[config.mk]
export PLATFORM = asap7
export DESIGN_NAME = serial_tx_arbiter_flat
export DESIGN_NICKNAME = d
export VERILOG_FILES = /design/src/rtl/serial_tx_arbiter_if.sv /design/src/rtl/serial_tx_arbiter.sv /design/src/flat_wrapper.sv
export SDC_FILE = /design/constraint.sdc
export NUM_CORES = 1
export LEC_CHECK = 0
export BUFFER_PORTS_ARGS = -buffer_cell BUFx2_ASAP7_75t_R
export CAP_MARGIN = 20
export CORE_MARGIN = 1
export CORE_UTILIZATION = 48
export CORNER = WC
export CTS_BUF_LIST = BUFx8_ASAP7_75t_R BUFx16f_ASAP7_75t_R
export CTS_CLUSTER_SIZE = 14
export DETAILED_ROUTE_END_ITERATION = 12
export PLACE_DENSITY = 0.84
export REMOVE_ABC_BUFFERS = 1
export SYNTH_ARGS = -nofsm -noshare
export SYNTH_HDL_FRONTEND = slang
export SYNTH_SLANG_ARGS = --single-unit
[constraint.sdc]
# times in ps, capacitances in fF
create_clock -name clk -period 430 [get_ports clk]
set_input_delay 21.5 -clock clk [delete_from_list [all_inputs] [get_ports clk]]
set_output_delay 21.5 -clock clk [all_outputs]
set_load 1 [all_outputs]
[src/rtl/serial_tx_arbiter_if.sv]
// serial_tx_arbiter_if
// Request-side bus of the serial transmit arbiter. It bundles NREQ
// byte producers, each with its own valid/ready handshake.
//   req_valid : bit i set when requester i has a byte to send
//   req_data  : byte i is req_data[8*i+7:8*i]
//   req_ready : one-hot or zero; bit i set when byte i is taken on this edge
// The master modport is the producers' side. The slave modport is the arbiter's side.
interface serial_tx_arbiter_if #(
    parameter int NREQ = 4
);
    logic [NREQ-1:0]   req_valid;
    logic [8*NREQ-1:0] req_data;
    logic [NREQ-1:0]   req_ready;

    modport master (
        output req_valid,
        output req_data,
        input  req_ready
    );

    modport slave (
        input  req_valid,
        input  req_data,
        output req_ready
    );
endinterface

[src/rtl/serial_tx_arbiter.sv]
// serial_tx_arbiter
// Shares a single serial transmit line between NREQ byte producers.
// A round-robin arbiter picks the producer whose byte is sent next.
// Each byte is sent as one frame: a start bit (0), then 8 data bits
// LSB first, then a stop bit (1), then GAP idle bits (1). One bit is
// sent per clock.
// Ports:
//   clk        : single clock
//   resetn     : asynchronous reset, active low
//   bus        : request handshake bus (slave modport)
//   out        : serial line; the idle level is 1
//   busy       : a frame is in progress (start bit through last gap bit)
//   grant_id   : requester whose frame is current or was sent last
//   frame_done : one-cycle pulse during the stop-bit cycle
module serial_tx_arbiter #(
    parameter int  NREQ = 4,
    parameter int  GAP  = 0,
    localparam int IDW  = (NREQ > 1) ? $clog2(NREQ) : 1
) (
    input  logic                clk,
    input  logic                resetn,
    serial_tx_arbiter_if.slave  bus,
    output logic                out,
    output logic                busy,
    output logic [IDW-1:0]      grant_id,
    output logic                frame_done
);

    typedef enum logic [2:0] {
        S_IDLE,
        S_START,
        S_DATA,
        S_STOP,
        S_GAP
    } state_t;

    localparam logic [IDW-1:0] PTR_RST    = IDW'(NREQ - 1);
    localparam int             GAP_LAST_I = (GAP > 0) ? GAP - 1 : 0;
    localparam logic [3:0]     GAP_LAST   = GAP_LAST_I[3:0];

    state_t         state, state_n;
    logic [2:0]     bit_cnt, bit_cnt_n;
    logic [3:0]     gap_cnt, gap_cnt_n;
    logic [7:0]     shift, shift_n;
    logic [IDW-1:0] ptr, ptr_n;
    logic [IDW-1:0] grant_n;
    logic           out_n, busy_n, frame_done_n;

    logic           found;
    logic [IDW-1:0] winner;
    logic [IDW-1:0] idx;
    logic           in_window;
    logic           accept;

    // Round-robin search. The search starts one slot after the last
    // winner and wraps around, so the most recently served requester
    // has the lowest priority.
    always_comb begin
        found  = 1'b0;
        winner = '0;
        idx    = '0;
        for (int k = 1; k <= NREQ; k++) begin
            idx = IDW'((int'(ptr) + k) % NREQ);
            if (!found && bus.req_valid[idx]) begin
                found  = 1'b1;
                winner = idx;
            end
        end
    end

    // The accept window is the idle state or the final bit-cycle of a
    // frame. Accepting in the final cycle lets the next start bit
    // follow the frame with no idle cycle in between.
    always_comb begin
        in_window = 1'b0;
        case (state)
            S_IDLE:  in_window = 1'b1;
            S_STOP:  in_window = (GAP == 0);
            S_GAP:   in_window = (gap_cnt == GAP_LAST);
            default: in_window = 1'b0;
        endcase
    end

    // Ready is combinational. It is held low while reset is asserted,
    // so nothing looks accepted during reset.
    always_comb begin
        accept        = resetn && in_window && found;
        bus.req_ready = '0;
        if (accept) begin
            bus.req_ready[winner] = 1'b1;
        end
    end

    // Next-state logic. The output values are computed from the next
    // state, so the registered outputs line up with the phase they describe.
    always_comb begin
        state_n   = state;
        bit_cnt_n = bit_cnt;
        gap_cnt_n = gap_cnt;
        shift_n   = shift;
        ptr_n     = ptr;
        grant_n   = grant_id;

        case (state)
            S_IDLE: begin
                if (accept) begin
                    state_n = S_START;
                end
            end
            S_START: begin
                state_n   = S_DATA;
                bit_cnt_n = 3'd0;
            end
            S_DATA: begin
                shift_n = {1'b0, shift[7:1]};
                if (bit_cnt == 3'd7) begin
                    state_n = S_STOP;
                end else begin
                    bit_cnt_n = bit_cnt + 3'd1;
                end
            end
            S_STOP: begin
                if (accept) begin
                    state_n = S_START;
                end else if (GAP == 0) begin
                    state_n = S_IDLE;
                end else begin
                    state_n   = S_GAP;
                    gap_cnt_n = 4'd0;
                end
            end
            S_GAP: begin
                if (gap_cnt == GAP_LAST) begin
                    state_n = accept ? S_START : S_IDLE;
                end else begin
                    gap_cnt_n = gap_cnt + 4'd1;
                end
            end
            default: state_n = S_IDLE;
        endcase

        if (accept) begin
            shift_n = bus.req_data[8*winner +: 8];
            ptr_n   = winner;
            grant_n = winner;
        end

        case (state_n)
            S_START: out_n = 1'b0;
            S_DATA:  out_n = shift_n[0];
            default: out_n = 1'b1;
        endcase
        busy_n       = (state_n != S_IDLE);
        frame_done_n = (state_n == S_STOP);
    end

    // State and output registers. Reset takes effect at once and cuts
    // off any frame in progress.
    always_ff @(posedge clk or negedge resetn) begin
        if (!resetn) begin
            state      <= S_IDLE;
            bit_cnt    <= 3'd0;
            gap_cnt    <= 4'd0;
            shift      <= 8'd0;
            ptr        <= PTR_RST;
            grant_id   <= '0;
            out        <= 1'b1;
            busy       <= 1'b0;
            frame_done <= 1'b0;
        end else begin
            state      <= state_n;
            bit_cnt    <= bit_cnt_n;
            gap_cnt    <= gap_cnt_n;
            shift      <= shift_n;
            ptr        <= ptr_n;
            grant_id   <= grant_n;
            out        <= out_n;
            busy       <= busy_n;
            frame_done <= frame_done_n;
        end
    end

endmodule

[src/flat_wrapper.sv]
// flat-port wrapper written by rule: the top's interface ports become plain ports
module serial_tx_arbiter_flat 
#(
    parameter int  NREQ = 4,
    parameter int  GAP  = 0,
    localparam int IDW  = (NREQ > 1) ? $clog2(NREQ) : 1
)
  (clk, resetn, out, busy, grant_id, frame_done, bus_req_valid, bus_req_data, bus_req_ready);
  serial_tx_arbiter_if #(.NREQ(NREQ)) bus_i ();
  input  logic clk;
  input  logic resetn;
  output logic out;
  output logic busy;
  output logic [IDW-1:0] grant_id;
  output logic frame_done;
  input wire logic [$bits(bus_i.req_valid)-1:0] bus_req_valid;
  input wire logic [$bits(bus_i.req_data)-1:0] bus_req_data;
  output wire logic [$bits(bus_i.req_ready)-1:0] bus_req_ready;
  assign bus_i.req_valid = bus_req_valid;
  assign bus_i.req_data = bus_req_data;
  assign bus_req_ready = bus_i.req_ready;
  serial_tx_arbiter #(.NREQ(NREQ), .GAP(GAP)) u_core (.clk(clk), .resetn(resetn), .bus(bus_i), .out(out), .busy(busy), .grant_id(grant_id), .frame_done(frame_done));
endmodule
# Word level (Yosys, flattened, before mapping)
# Index checks and enable logic that the tools add are counted.
dict set report classes {
  addsub 6
  order_cmp 6
  eq_ne 9
  shift 1
  n_mux 30
  bitwise_logic 1
  reduce_logical 17
}
# operator count
set op_table {}
lappend op_table {{$shiftx 32x6->8} 1}
lappend op_table {{$mux 8} 2}
lappend op_table {{$lt 2x3->1 const B} 5}
lappend op_table {{$pmux 3 s5} 1}
lappend op_table {{$eq 3x2->1 const B} 4}
lappend op_table {{$mux 3} 4}
lappend op_table {{$mux 1} 10}
lappend op_table {{$bmux 1 s2} 4}
lappend op_table {{$mux 2} 4}
lappend op_table {{$eq 3x1->1 const B} 2}
lappend op_table {{$eq 3x3->1 const B} 2}
lappend op_table {{$logic_and 1x1->1} 6}
lappend op_table {{$pmux 3 s2} 1}
lappend op_table {{$add 2x1->2 const B} 2}
lappend op_table {{$add 2x2->2 const B} 2}
lappend op_table {{$add 4x1->4 const B} 1}
lappend op_table {{$logic_not 4->1} 1}
lappend op_table {{$mux 4} 1}
lappend op_table {{$pmux 1 s2} 2}
lappend op_table {{$reduce_and 2->1} 2}
lappend op_table {{$reduce_bool 2->1} 2}
lappend op_table {{$add 3x1->3 const B} 1}
lappend op_table {{$logic_not 1->1} 3}
lappend op_table {{$logic_not 3->1} 1}
lappend op_table {{other kinds (6)} 6}
dict set report totals {
  reg_bits 25
  inputBits 38
  out_inout_bits 9
  wordCells 80
}

# Longest topological paths before layout
# Gate-level depths: netlist of run 1.
dict set report logic_depth {
  ltp_word 19
  depth_mapped 8
  ltp_nobuf 6
}

# Worst setup path after synthesis of run 1
# No wires, ideal clock.
dict set report synth_timing {
  path_kind {reg-to-reg}
  start {reg u_core.ptr[1]}
  end {reg u_core.shift[1]}
  arrival_time_ps 414.8
  required_time_ps 393.5
  path_slack_ps -21.4
  stages_incl_launch_ff 8
  synth_period_minus_slack_ps 451.4
  path_cell_list {DFFASRHQNx1 AND2x4 AO21x1 AOI221x1 BUFx6f NAND2x1 AO33x2 AOI21x1}
}
dict set report synth_via {
  elab_chain_len 15
}
# item line_no
set synth_lines {}
lappend synth_lines {{from (decl)} serial_tx_arbiter.sv:45} ;# logic [IDW-1:0] ptr, ptr_n;
lappend synth_lines {{from (signal assigned)} serial_tx_arbiter.sv:175} ;# ptr <= ptr_n;
lappend synth_lines {{$add 2x1->2} serial_tx_arbiter.sv:63} ;# idx = IDW'((int'(ptr) + k) % NREQ);
lappend synth_lines {{$bmux 1 s2} serial_tx_arbiter.sv:64} ;# if (!found && bus.req_valid[idx]) begin
lappend synth_lines {{$mux 1 (implied by the code)} serial_tx_arbiter.sv:64}
lappend synth_lines {{$mux 1} serial_tx_arbiter.sv:64}
lappend synth_lines {{$logic_not 1->1} serial_tx_arbiter.sv:64}
lappend synth_lines {{$logic_and 1x1->1} serial_tx_arbiter.sv:64}
lappend synth_lines {{$mux 1} serial_tx_arbiter.sv:64}
lappend synth_lines {{$logic_not 1->1} serial_tx_arbiter.sv:64}
lappend synth_lines {{$logic_and 1x1->1} serial_tx_arbiter.sv:64}
lappend synth_lines {{$mux 1} serial_tx_arbiter.sv:64}
lappend synth_lines {{$logic_not 1->1} serial_tx_arbiter.sv:64}
lappend synth_lines {{$logic_and 1x1->1} serial_tx_arbiter.sv:64}
lappend synth_lines {{$mux 2 / $mux 1 (equally long branches)} serial_tx_arbiter.sv:64}
lappend synth_lines {{$shiftx 32x6->8 / $logic_and 1x1->1 (equally long branches)} {serial_tx_arbiter.sv:143, serial_tx_arbiter.sv:87}}
lappend synth_lines {{$mux 8 / $reduce_bool 2->1 (equally long branches)} --}
lappend synth_lines {{to (signal assigned)} serial_tx_arbiter.sv:174} ;# shift <= shift_n;
lappend synth_lines {{to (decl)} serial_tx_arbiter.sv:44} ;# logic [7:0] shift, shift_n;
# Parallel ways exist; a longest one is shown, timed or not. The select of a mux whose other input is x is not followed.
# A chain may end at the register's enable or synchronous reset.

# Worst setup path in the final report of run 1
dict set report layout_timing {
  start {reg u_core.ptr[1]}
  end {reg u_core.shift[3]}
}
# The elaborated chain is that of the path after synthesis.

==> impl_summary.md, run 1 <==
Worst setup path
STA classifies the critical path startpoint as a register. The category of the worst setup path capture point is a register. In this run the worst path has a maximum fanout of 7. Walking the worst path, the cells encountered are OR3x1 -> AO32x1 -> BUFx2 -> AND2x2 -> AO33x2 -> AOI21x1. At the worst endpoint, the required time is between 400 and 500 ps. The standard cell with the maximum stage delay on the critical path is DFFASRHQNx1.

The cell class contributing the biggest share of worst-path delay is compound AO/OA/AOI/OAI gates. The data arrival time at the worst-slack endpoint is about 480 ps. The critical path is of the register to register type. The worst stage delay on the critical path is roughly 120 ps. The count of buffer and inverter cells on the critical path is 1.

Timing
The worst-case headroom to the max-slew limit is 45.1%. The number of hold violations in the final report is 0. For the final database, setup skew stands at 3.07 ps. The final worst-path cycle share is 104%. Static timing analysis puts the maximum clock frequency at roughly 2200 MHz.

The total count of max-transition violations in the final report was 0. Setup repair after global routing could not meet its margin everywhere. The post-route worst setup slack is -17.3 ps. The worst path in the final design needs a cycle of roughly 450 ps, including I/O delays and setup. Summed over all failing endpoints, the final setup total negative slack is -128 ps. At the pin with the least slew margin, the transition time is about 180 ps.

The count of endpoints failing setup in the final report is 11.

Global routing
The number of global-route vias before repair is approximately 1800. The pin count of the biggest net entering global routing is 26. The wire length of the first global-routing pass is ~800 um.

The total overflow left after global routing is 0. Global routing consumed, over all layers together, 7.90% of the routing resources.

Run status
The run finished, with violations left. The final reports fail on setup timing.

Clock network
The clock transition time at the flip-flop clock pins of the worst setup and hold paths is roughly 26 ps. The H-tree depth is 1. The total of hold buffers inserted after clock tree synthesis is 0.

The master cell of the clock root buffer is BUFx8. The deepest clock path buffer count is 2. TritonCTS built the clock tree. The worst-skew pair later-pin latency is between 60 and 70 ps. Counting every sink on the clock net gives 25.

The total clock buffers created by CTS is 3.

Placement
The final estimated routing congestion in global placement is 0.499. The total placed instance area is around 30 um^2. The count of input and output buffers is 46. After legalization and detailed placement, the total HPWL measured between 300 and 400 um. After detailed placement, the design holds a cell count of ~300.

Logic synthesis
Ranked by total cell area, the synthesized netlist is headed by DFFASRHQNx1 (42%), NAND2x1 (9.6%), AO21x1 (7.7%), AND2x2 (5.8%), INVx1 (4.0%). The share of Yosys cell area claimed by the top area cell type is between 40% and 50%. For this run, the number of Yosys warnings is 1. The synthesized netlist devotes 0% of its cell area to adder and majority cells. The synthesized netlist devotes around 25% of its cell area to simple gates.

The number of synthesized register bits is 25. Each instance of the synthesized netlist takes up on average around 0.13 um^2. The proportion of synthesized chip area in sequential cells is approximately two fifths.

Of the total synthesized cell area, the portion taken by XOR and XNOR cells is ~3.5%. The combinational family with the most area after synthesis is simple AND/OR/NAND/NOR gates. The instance count of the mapped netlist is between 150 and 200.

The unique cell type count in the Yosys netlist is 27. The synthesized netlist devotes a little over a fifth of its cell area to compound gates. The mapped cell area is between 20 and 25 um^2. The synthesized design spends more area on one cell type than any other, namely DFFASRHQNx1.

Power
Power spread over the standard cell area amounts to 10700 nW/um^2. The peak supply drop is about 2.8 mV. For this design the static power due to leakage is ~0.32 uW. Power comes to about 340 uW.

Die
The number of cell rows is 25. The number of I/O pins is between 40 and 50. The floorplan die area is ~79 um^2. Once the floorplan was initialized, standard cells occupied around half of the core. Measured along the y axis, the die boundary spans just under 9 um.

Measured along the x axis, the die boundary spans 8.89 um. The core area is about 46 um^2.

Cells and area
Registers take between 9 and 10 um^2. The number of non-filler instances in the completed layout is 313. The final net count is about 300.

The repair_antennas step left the layout with diodes totalling 0. Fill cells in the final layout number ~240. The area growth from synthesis to layout is 37.4%.

The library cells used most frequently in the layout, excluding fill and tap cells, are BUFx2 (58), DFFASRHQNx1 (25), TIEHIx1 (25). The most common library cell in the layout ignoring fill and taps is BUFx2. For this run, the share of the core covered by cells in the final layout is about two thirds. The share of layout cells above drive strength 1 is ~44%. The finished layout cell area is approximately 31 um^2. Summing all multi-input logic gate instances after layout gives 11.8 um^2.

Run
Across the run, the number of max-cap violations was 0.

Detailed routing
Dividing the detail-routed via count by the number of cells gives between 6 and 7. The number of optimization iterations in the first detailed-route pass is 3. The number of violations reported at the end of detailed-routing iteration 0 is slightly below 80. After detailed routing, the number of remaining DRC violations is 0. Across all layers, the routed design uses ~1900 vias. The average wire per cell in the routed design is between 1.5 and 2 um. The sum of routed wire length over all layers is slightly below 500 um. In this run the remaining antenna-violating nets after routing total 0.

Worst hold path
In this run the worst hold path is classified as primary input to asynchronous set/reset pin.
[cell type report]
type                            count  share of cell area [%]
Clock inverter                      1                   0.140
Sequential cell                    25                    30.3
Timing Repair Buffer               73                    19.0
Clock buffer                        3                    1.68
Tap cell                           50                    4.66
Inverter                           21                    2.98
Tie cell                           25                    3.49
Multi-Input combinational cell    115                    37.8
[final timing paths]
| kind | start | end | slack [ps] | depth (start not counted) |
|---|---|---|---|---|
| max | u_core.ptr[1]$_DFFE_PN1P_ | u_core.shift[3]$_DFFE_PN0P_ | -17 | 6 |
| min in group clk | bus_req_data[31] | u_core.shift[7]$_DFFE_PN0P_ | 17 | 3 |
| min | resetn | u_core.gap_cnt[0]$_DFFE_PN0P_ | 10 | 2 |
| min reg2reg | u_core.grant_id[0]$_DFFE_PN0P_ | u_core.grant_id[0]$_DFFE_PN0P_ | 85 | 1 |
| max reg2reg | u_core.ptr[1]$_DFFE_PN1P_ | u_core.shift[3]$_DFFE_PN0P_ | -17 | 6 |
| max in group asynchronous | resetn | u_core.ptr[0]$_DFFE_PN1P_ | 336 | 2 |
[per-layer routing]
metal | up-vias | GRT usage [%] | wire [um]
M3 | 147 | 15.6 | 230
M6 | 0 | 0 | 0
M5 | 0 | 3.71 | 24
M2 | 976 | 16.1 | 158
M4 | 24 | 3.33 | 77
M7 | - | 0 | 0
M1 | 736 | - | -
[synth_stat cells]
cell,instances
BUFx3,2
AO221x2,2
OR4x1,2
AO22x1,1
INVx1,21
OA21x2,3
OA211x2,5
AO33x2,3
DFFASRHQNx1,25
AND4x1,2
AND3x1,7
NAND2x1,25
OR2x2,3
XOR2x2,3
AND2x2,15
XNOR2x2,2
BUFx2,2
TIEHIx1,1
BUFx6f,3
AOI221x1,1
AOI21x1,5
AO221x1,3
AO32x1,2
NOR2x1,5
AND2x4,1
OR3x1,5
AO21x1,20
[logic make-up (layout without fill, tap and decap cells)]
logic type,Yosys count,in the layout
other,1,25
xor gates and xnor gates,5,5
DFF,25,25
AOI/OAI and AO/OA,45,45
buffers and inverters,28,98
and+or+nand+nor,65,65
[per-stage QoR]
step / worst slack, ps / hold WS, ps
6_report: -17.3 / 10.2
5_1_grt: -25.6 / 14.6
4_1_cts: -13.7 / 12.4
3_5_place_dp: 3.62 / 86.2
3_3_place_gp: 9.49 / 84.5
2_1_floorplan: -74.0 / -21.3
[what timing repair did]
action,in CTS,in global routing
pin swaps,4,3
setup buffers,7,1
gates resized for setup,15,7
gates cloned,0,0
setup endpoints to repair,4,11
[registers in the layout, summed over array words and instances, names as in the netlist]
register and cells:
u_core.shift 8, u_core.gap_cnt 4, u_core.bit_cnt 3, u_core.state 3, u_core.grant_id 2, u_core.ptr 2
u_core.busy 1, u_core.frame_done 1, u_core.out 1
[report_power, final]
group          internal [uW]  switching [uW]
Combinational            111            92.0
Sequential              82.7            14.3
Clock                   19.0            17.0
Power figures use the tool's default switching activity.
==> inputs of run 2 (changes only) <==
--- a/config.mk
+++ b/config.mk
@@ -5,16 +5,18 @@
 export SDC_FILE = /design/constraint.sdc
 export NUM_CORES = 1
 export LEC_CHECK = 0
+export ABC_AREA = 1
 export BUFFER_PORTS_ARGS = -buffer_cell BUFx2_ASAP7_75t_R
 export CAP_MARGIN = 20
 export CORE_MARGIN = 1
-export CORE_UTILIZATION = 48
+export CORE_UTILIZATION = 50
 export CORNER = WC
 export CTS_BUF_LIST = BUFx8_ASAP7_75t_R BUFx16f_ASAP7_75t_R
 export CTS_CLUSTER_SIZE = 14
 export DETAILED_ROUTE_END_ITERATION = 12
-export PLACE_DENSITY = 0.84
+export PLACE_DENSITY = 0.85
 export REMOVE_ABC_BUFFERS = 1
+export SKIP_LAST_GASP = 1
 export SYNTH_ARGS = -nofsm -noshare
 export SYNTH_HDL_FRONTEND = slang
 export SYNTH_SLANG_ARGS = --single-unit
==> run 2 against run 1 <==
Compared with the run above: the flow still finishes with violations (setup timing); fmax is 17% lower; first-iteration DRC count decreased by 55%; final cell count grew 37%; register-to-register slack got worse by 88 ps; die area increased by 18%; clock-buffer cell count did not move; combinational power rose by 150%; wire length increased by 48%; setup slack worse by 91 ps; power is 88% higher; synthesized cell count grew 38%; critical endpoint is now bus_req_ready[0].
==> impl_summary.md, run 2 <==
Cells and area
The fraction of the core area covered by cells at the end of the flow came to 73.2% (+5.5 points). The share of layout cells above drive strength 1 is 47.3% (+2.8 points). The flip-flop count of the largest register, all copies and words added was 8 (unchanged).

Relative to the synthesized area, the layout overhead comes to 44.1%. The library cells used most frequently in the layout, excluding fill and tap cells, are BUFx2 (92), NOR2x1 (31), INVx1 (30). The count of antenna diodes in the layout was 0 (unchanged). u_core.shift holds more flip-flops than any other register. The final net count is 413 (+37%). The largest registers in the layout are u_core.shift (8), u_core.gap_cnt (4).

Leaving out fill and tap cells, the most frequent cell in the layout is BUFx2.

Clock network
The worst-skew pair later-pin latency came to 65 ps (about the same). The clock tree from TritonCTS is done. The clock transition time at the flip-flop clock pins of the worst setup and hold paths is 26 ps (about the same). The sink count of the clock tree was 25 (unchanged). The deepest clock path buffer count was 2 (unchanged).

The total clock buffers created by CTS is 3 (unchanged). The H-tree depth is 1 (unchanged). The master cell of the clock root buffer is BUFx8.

Logic synthesis
The share of Yosys cell area claimed by the top area cell type came to 32.4% (-9.2 points). The proportion of synthesized chip area in sequential cells is 32.4% (-9.2 points). The Yosys warning count is 1 (unchanged). The most frequently used cell type in the post-synthesis netlist is NOR2x1. The biggest area consumer among synthesized cells is DFFASRHQNx1. The number of synthesized register bits came to 25 (unchanged). The commonest cells after synthesis are NOR2x1 (32), INVx1 (31), NAND2x1 (26). The async set or reset register ratio after synthesis is 100% (unchanged). The unique cell type count in the Yosys netlist is 29 (+7.4%).

Ranked by total cell area, the synthesized netlist is headed by DFFASRHQNx1 (32%), NOR2x1 (9.6%), NAND2x1 (7.8%), OAI21x1 (7.6%), AOI21x1 (6.8%). The instance count of the mapped netlist is 234 (+38%). The dominant synthesized flop cell is DFFASRHQNx1.

The mapped cell area is 29.2 um^2 (+28%). The per-instance average area after synthesis was 0.125 um^2 (-7.4%).

Worst hold path
The min-delay analysis places its worst path in the category primary input to register.

Worst setup path
The required time of the critical path is 409 ps (-59 ps). The worst setup path is captured at a primary output. Traced cell by cell, the critical path runs through BUFx6f -> BUFx6f -> NAND2x2 -> OAI21x1 -> NAND2x1 -> NAND2x1 -> NOR2x1 -> NAND2x2 -> NAND2x2 -> BUFx6f -> AND2x4 -> BUFx6f. The worst setup path is of the register to primary output kind. The most numerous cell type found on the critical path is BUFx6f. STA classifies the critical path startpoint as a register. The worst stage delay on the critical path is 102 ps (-21 ps). The standard cell with the maximum stage delay on the critical path is DFFASRHQNx1. The minimum setup slack among reg-to-reg paths is -105 ps (-88 ps).

The data arrival time at the worst-slack endpoint came to 516 ps (+32 ps). The top fanout value on the critical path is 5 (-2).

Die
The horizontal extent of the die is 9.65 um (+8.5%). The number of cell rows came to 28 (+12%). The starting density of the core is 50.8% (+1.6 points).

The floorplan die height was 9.65 um (+8.5%). The floorplan die area is 93.0 um^2 (+18%). The core area is 57.6 um^2 (+24%). The number of I/O pins is 47 (unchanged).

Global routing
The number of global-route vias before repair came to 2503 (+39%). The global-route usage over all layers is 9.66% (+1.8 points). The pin count of the biggest net entering global routing came to 26 (unchanged).

The wire length of the first global-routing pass is 1130 um (+42%). The total congestion overflow came to 0 (unchanged).

Timing
The transition time of the tightest slew-check pin is 172 ps (-3.34 ps). The count of endpoints failing setup in the final report is 18 (+7). The worst-case headroom to the max-slew limit is 46.2% (+1.0 points). The achievable frequency was 1860 MHz (-17%). Setup repair after global routing could not meet its margin everywhere.

The total count of max-transition violations in the final report is 0 (unchanged). The number of hold violations in the final report came to 0 (unchanged). The shortest clock period the worst path allows after layout is 538 ps (+90.7 ps).

The final worst-path cycle share was 125% (+21 points). The worst clock skew on the final layout came to 3.04 ps (-0.0328 ps). The post-route worst setup slack was -108 ps (-90.7 ps).

Detailed routing
The total DRC errors in the routed layout is 0 (unchanged). The count of vias placed by the detailed router was 2633 (+40%). The average wire per cell in the routed design is 1.69 um (+7.8%).

The number of violations reported at the end of detailed-routing iteration 0 is 35 (-55%). The sum of routed wire length over all layers is 726 um (+48%). The post-route antenna net violation count is 0 (unchanged).

The detailed-route vias per instance was 6.12 (+1.8%). The number of optimization iterations in the first detailed-route pass is 3 (unchanged).

Placement
The post-detailed-placement half-perimeter wirelength was 506 um (+34%). The final estimated routing congestion in global placement is 0.568 (+14%). The worst setup timing slack at the placement stage came to -64.5 ps (-68.1 ps). The count of input and output buffers is 46 (unchanged).

Run
The max-cap check violation count is 0 (unchanged).

Power
The peak supply drop came to 4.99 mV (+76%). The cell area power density was 15000 nW/um^2 (+40%). The static leakage is 0.450 uW (+40%).

Run status
The flow ran to the end, but the final reports show violations. The checks that failed: setup timing.
run 2: cell types whose count changed after synthesis, moves of 3 or more:
cell,change
AND2x2,-6
NAND2x2,+9
AO221x1,-3
OAI21x1,+19
AO33x2,-3
NOR2x1,+27
INVx1,+10
AOI21x1,+12
OA21x2,+8
AND3x1,-4
run 2: cells by family (layout without fill, tap and decap cells):
| family | count (synthesis) | in the layout | synth area share (%) |
|---|---|---|---|
| XOR/XNOR | 6 | 6 | 3.29 |
| AO/OA/AOI/OAI | 72 | 72 | 26.5 |
| other | 1 | 25 | 0.150 |
| AND/OR/NAND/NOR | 88 | 88 | 28.9 |
| flip-flops | 25 | 25 | 32.4 |
| buffers and inverters | 42 | 158 | 8.73 |
run 2: path summary, 6_finish.rpt:
path,from,end,cells after the start
worst max-delay path,u_core.ptr[0]$_DFFE_PN1P_,bus_req_ready[0],12
worst min-delay path,bus_req_data[15],u_core.shift[7]$_DFFE_PN0P_,4
worst max register to register,u_core.ptr[0]$_DFFE_PN1P_,u_core.out$_DFF_PN1_,14
worst min register to register,u_core.bit_cnt[1]$_DFFE_PN0P_,u_core.bit_cnt[1]$_DFFE_PN0P_,1
max in group asynchronous,resetn,u_core.ptr[0]$_DFFE_PN1P_,2
min in group asynchronous,resetn,u_core.shift[7]$_DFFE_PN0P_,2
run 2: area by class of cell:
| cell class | instances | area, um^2 |
|---|---|---|
| multi-input combinational | 166 | 17.7 |
| fill | 266 | 15.4 |
| timing repair buffer | 120 | 9.97 |
| sequential | 25 | 9.48 |
| inverter | 34 | 1.68 |
| tap | 56 | 1.63 |
| tie | 25 | 1.09 |
| clock buffer | 3 | 0.525 |
| clock inverter | 1 | 0.0437 |
run 2: repair_timing:
action                     CTS  global route
cloned                       1             0
setup buffers               16             7
hold buffers                11             0
gates resized for setup     31            12
hold endpoints to repair     7             0
pin swaps                   23            17
setup endpoints to repair   17            17
run 2: metal layers:
layer	GRT usage [%]	routed length (um)
M7	0	0
M2	19.9	217
M4	1.90	72
M6	0	0
M5	2.27	34
M3	22.2	401
run 2: critical path, delay by kind of cell, from the launching register on:
family	cells	cell delay, ps
buf+inv	4	137
flops	1	102
compound gates	1	26
simple gates	7	183
run 2: through the flow:
step / hold WS (ps) / TNS, ps / cells / area [um^2] / total power [uW]
2_1_floorplan: -21.3 / -3466 / 250 / 29.3 / 393
5_1_grt: 13.5 / -1674 / 430 / 42.1 / 651
3_3_place_gp: 55.1 / -729 / 393 / 37.7 / 497
4_1_cts: 10.5 / -1300 / 425 / 41.3 / 592
6_report: 8.88 / -1411 / 430 / 42.1 / 632
3_5_place_dp: 56.3 / -868 / 393 / 37.7 / 503
run 2: report_power, final:
part / internal (uW) / switching [uW] / total, uW / leakage (uW)
combinational: 248 / 256 / 505 / 0.384
clock: 19.0 / 16.5 / 35.5 / 0.0103
sequential: 80.5 / 11.5 / 92.0 / 0.0556
==> inputs of run 3 (changes only) <==
--- a/config.mk
+++ b/config.mk
@@ -8,6 +8,7 @@
 export ABC_AREA = 1
 export BUFFER_PORTS_ARGS = -buffer_cell BUFx2_ASAP7_75t_R
 export CAP_MARGIN = 20
+export CORE_ASPECT_RATIO = 1.25
 export CORE_MARGIN = 1
 export CORE_UTILIZATION = 50
 export CORNER = WC
@@ -15,7 +16,6 @@
 export CTS_CLUSTER_SIZE = 14
 export DETAILED_ROUTE_END_ITERATION = 12
 export PLACE_DENSITY = 0.85
-export REMOVE_ABC_BUFFERS = 1
 export SKIP_LAST_GASP = 1
 export SYNTH_ARGS = -nofsm -noshare
 export SYNTH_HDL_FRONTEND = slang
==> run 3 against run 2 <==
Compared with the run above: the flow still finishes with violations (setup timing); first-iteration DRC count rose by 5.7%; worst hold slack improved by 2.4 ps; via count decreased by 4.1%; clock skew increased by 0.12 ps; design area down 0.62%; non-clock buffer count down 4; sequential share of layout area increased by 0.14 points; largest power group unchanged.
==> impl_summary.md, run 3 (synthesized netlist as in run 2, its figures left out) <==
Cells and area
The flip-flop count of the largest register, all copies and words added is 8 (unchanged). Relative to the synthesized area, the layout overhead comes to 43.2%. In the final layout, the registers with the most flip-flops are u_core.shift (8), u_core.gap_cnt (4). The finished layout cell area is 41.9 um^2 (-0.62%). The most common library cell in the layout ignoring fill and taps is BUFx2.

The largest register by flop count is u_core.shift. The count of antenna diodes in the layout is 0 (unchanged). The top cell types in the final layout, fill and taps aside, are BUFx2 (89), NOR2x1 (31), INVx1 (29). The final net count is 409 (-0.97%). The share of layout cells above drive strength 1 is 47.0% (-0.30 points).

Worst setup path
The worst stage delay on the critical path is 106 ps (+5 ps). The category of the worst setup path capture point is a primary output. The startpoint identified for the worst register-to-register timing path is u_core.ptr[0]$_DFFE_PN1P_. The cell class contributing the biggest share of worst-path delay is buffers and inverters. The required time of the critical path is 409 ps (about the same). The kind of start point of the critical path is a register.

The worst setup path is of the register to primary output kind. The top fanout value on the critical path was 6 (+1). The data arrival time at the worst-slack endpoint was 530 ps (+13 ps). The critical path goes through BUFx6f -> BUFx3 -> NAND2x2 -> OAI21x1 -> NAND2x1 -> NAND2x1 -> NOR2x1 -> NAND2x2 -> NAND2x2 -> BUFx3 -> BUFx6f -> NOR2x2 -> BUFx3. The count of buffer and inverter cells on the critical path is 5 (+1). The first element of the critical path is u_core.ptr[0]$_DFFE_PN1P_. The standard cell with the maximum stage delay on the critical path is DFFASRHQNx1.

Global routing
The wire length of the first global-routing pass came to 1140 um (+1.1%). The global-route usage over all layers is 9.53% (-0.13 points). The pin count of the biggest net entering global routing came to 26 (unchanged). The number of global-route vias before repair is 2576 (+2.9%). The total congestion overflow came to 0 (unchanged).

Clock network
The deepest clock path buffer count is 2 (unchanged). The sink count of the clock tree was 25 (unchanged). The worst-skew pair later-pin latency is 65 ps (about the same). The clock transition time at the flip-flop clock pins of the worst setup and hold paths is 27 ps (about the same).

The total clock buffers created by CTS is 3 (unchanged). TritonCTS built the clock tree. The master cell of the clock root buffer is BUFx8. The H-tree depth is 1 (unchanged).

Die
The floorplan die height is 10.5 um (+9.4%). The floorplan die area is 93.2 um^2 (+0.21%). The number of cell rows was 31 (+11%). The number of I/O pins is 47 (unchanged). The horizontal extent of the die is 8.84 um (-8.4%). The core area was 56.9 um^2 (-1.1%). The starting density of the core came to 51.3% (+0.55 points).

Worst hold path
The worst min-delay path class is primary input to register. The launch point of the worst hold path is bus_req_data[15].

Power
The peak supply drop was 4.57 mV (-8.4%). The cell area power density is 15200 nW/um^2 (+1.1%). The static leakage is 0.434 uW (-3.6%).

Detailed routing
The average wire per cell in the routed design is 1.60 um (-5.3%). The sum of routed wire length over all layers is 691 um (-4.8%). The number of violations reported at the end of detailed-routing iteration 0 is 37 (+5.7%).

The number of optimization iterations in the first detailed-route pass is 2 (-1). The detailed-route vias per instance was 5.85 (-4.5%). The total DRC errors in the routed layout came to 0 (unchanged). The count of vias placed by the detailed router is 2526 (-4.1%).

The post-route antenna net violation count is 0 (unchanged).

Run
The max-cap check violation count is 0 (unchanged).

Timing
The final worst-path cycle share is 128% (+3.1 points). The worst-case headroom to the max-slew limit is 44.5% (-1.6 points). The transition time of the tightest slew-check pin is 177 ps (+5.20 ps). Setup repair after global routing could not meet its margin everywhere. The post-route worst setup slack is -121 ps (-13.1 ps). The total count of max-transition violations in the final report is 0 (unchanged). The number of hold violations in the final report is 0 (unchanged). The achievable frequency came to 1810 MHz (-2.4%).

The count of endpoints failing setup in the final report is 17 (-1). The shortest clock period the worst path allows after layout was 551 ps (+13.1 ps). The worst clock skew on the final layout was 3.16 ps (+0.124 ps).

Placement
The total placed instance area is 37.7 um^2 (-0.15%). The post-detailed-placement half-perimeter wirelength was 493 um (-2.4%). The worst setup timing slack at the placement stage is -82.5 ps (-18.0 ps).

The final estimated routing congestion in global placement is 0.517 (-9.0%). The count of input and output buffers was 46 (unchanged).

Run status
The run finished, with violations left. The final reports fail on setup timing.
run 3: cell count changes in the layout (fill, tap and decap cells not counted), sizes merged:
cell,before,now
BUF,123,119
run 3: worst paths after layout:
path                       depth (start not counted)  slack, ps                       endpoint
setup / recovery                                  13       -121               bus_req_ready[3]
hold / removal                                     4         11    u_core.shift[7]$_DFFE_PN0P_
setup reg to reg                                  15       -112           u_core.out$_DFF_PN1_
hold reg to reg                                    1         89  u_core.bit_cnt[1]$_DFFE_PN0P_
max in group asynchronous                          2        329      u_core.ptr[0]$_DFFE_PN1P_
min in group asynchronous                          2         16      u_core.shift[0]$_DFF_PN0_
run 3: final cells by class:
class,count,area [um^2]
Tie cell,25,1.09
Clock inverter,1,0.0583
Fill cell,248,15.1
Inverter,34,1.68
Timing Repair Buffer,116,9.58
Sequential cell,25,9.48
Multi-Input combinational cell,166,17.6
Tap cell,62,1.81
Clock buffer,3,0.525
run 3: where the power goes:
part / internal (uW) / switching (uW) / total (uW)
Clock: 19.1 / 16.9 / 36.0
Combinational: 249 / 258 / 508
Sequential: 80.4 / 11.0 / 91.5
run 3: repair_timing:
item | in CTS | in global routing
resized for setup | 31 | 3
setup buffers | 18 | 2
hold buffers | 11 | 0
cloned | 2 | 0
pin swaps | 29 | 11
hold endpoints to repair | 7 | 0
setup endpoints to repair | 17 | 17
run 3: worst register-to-register path: cells and delay by family, from the launching register on:
family / cells / stage delay (ps)
AND/OR/NAND/NOR: 7 / 167
AO/OA/AOI/OAI: 4 / 98
buffers and inverters: 4 / 144
flip-flops: 1 / 106
run 3: layer usage:
layer	global-route usage, %	wire length, um	vias up
M4	1.82	55	45
M1	-	-	993
M3	21.8	385	158
M7	0	0	-
M2	17.9	211	1330
M6	0	0	0
M5	4.28	39	0
run 3: through the flow:
stage                     setup TNS (ps)  total power [uW]  util (%)  cells  hold slack, ps
final                              -1660               635      73.5    432            11.3
after detailed placement           -1008               507      66.1    395            56.0
after CTS                          -1491               616      73.1    430            10.6
after global placement              -916               501      66.1    395            56.9
after global routing               -1869               657      73.5    432            13.8
after floorplan                     -558               417         -    258           -21.3
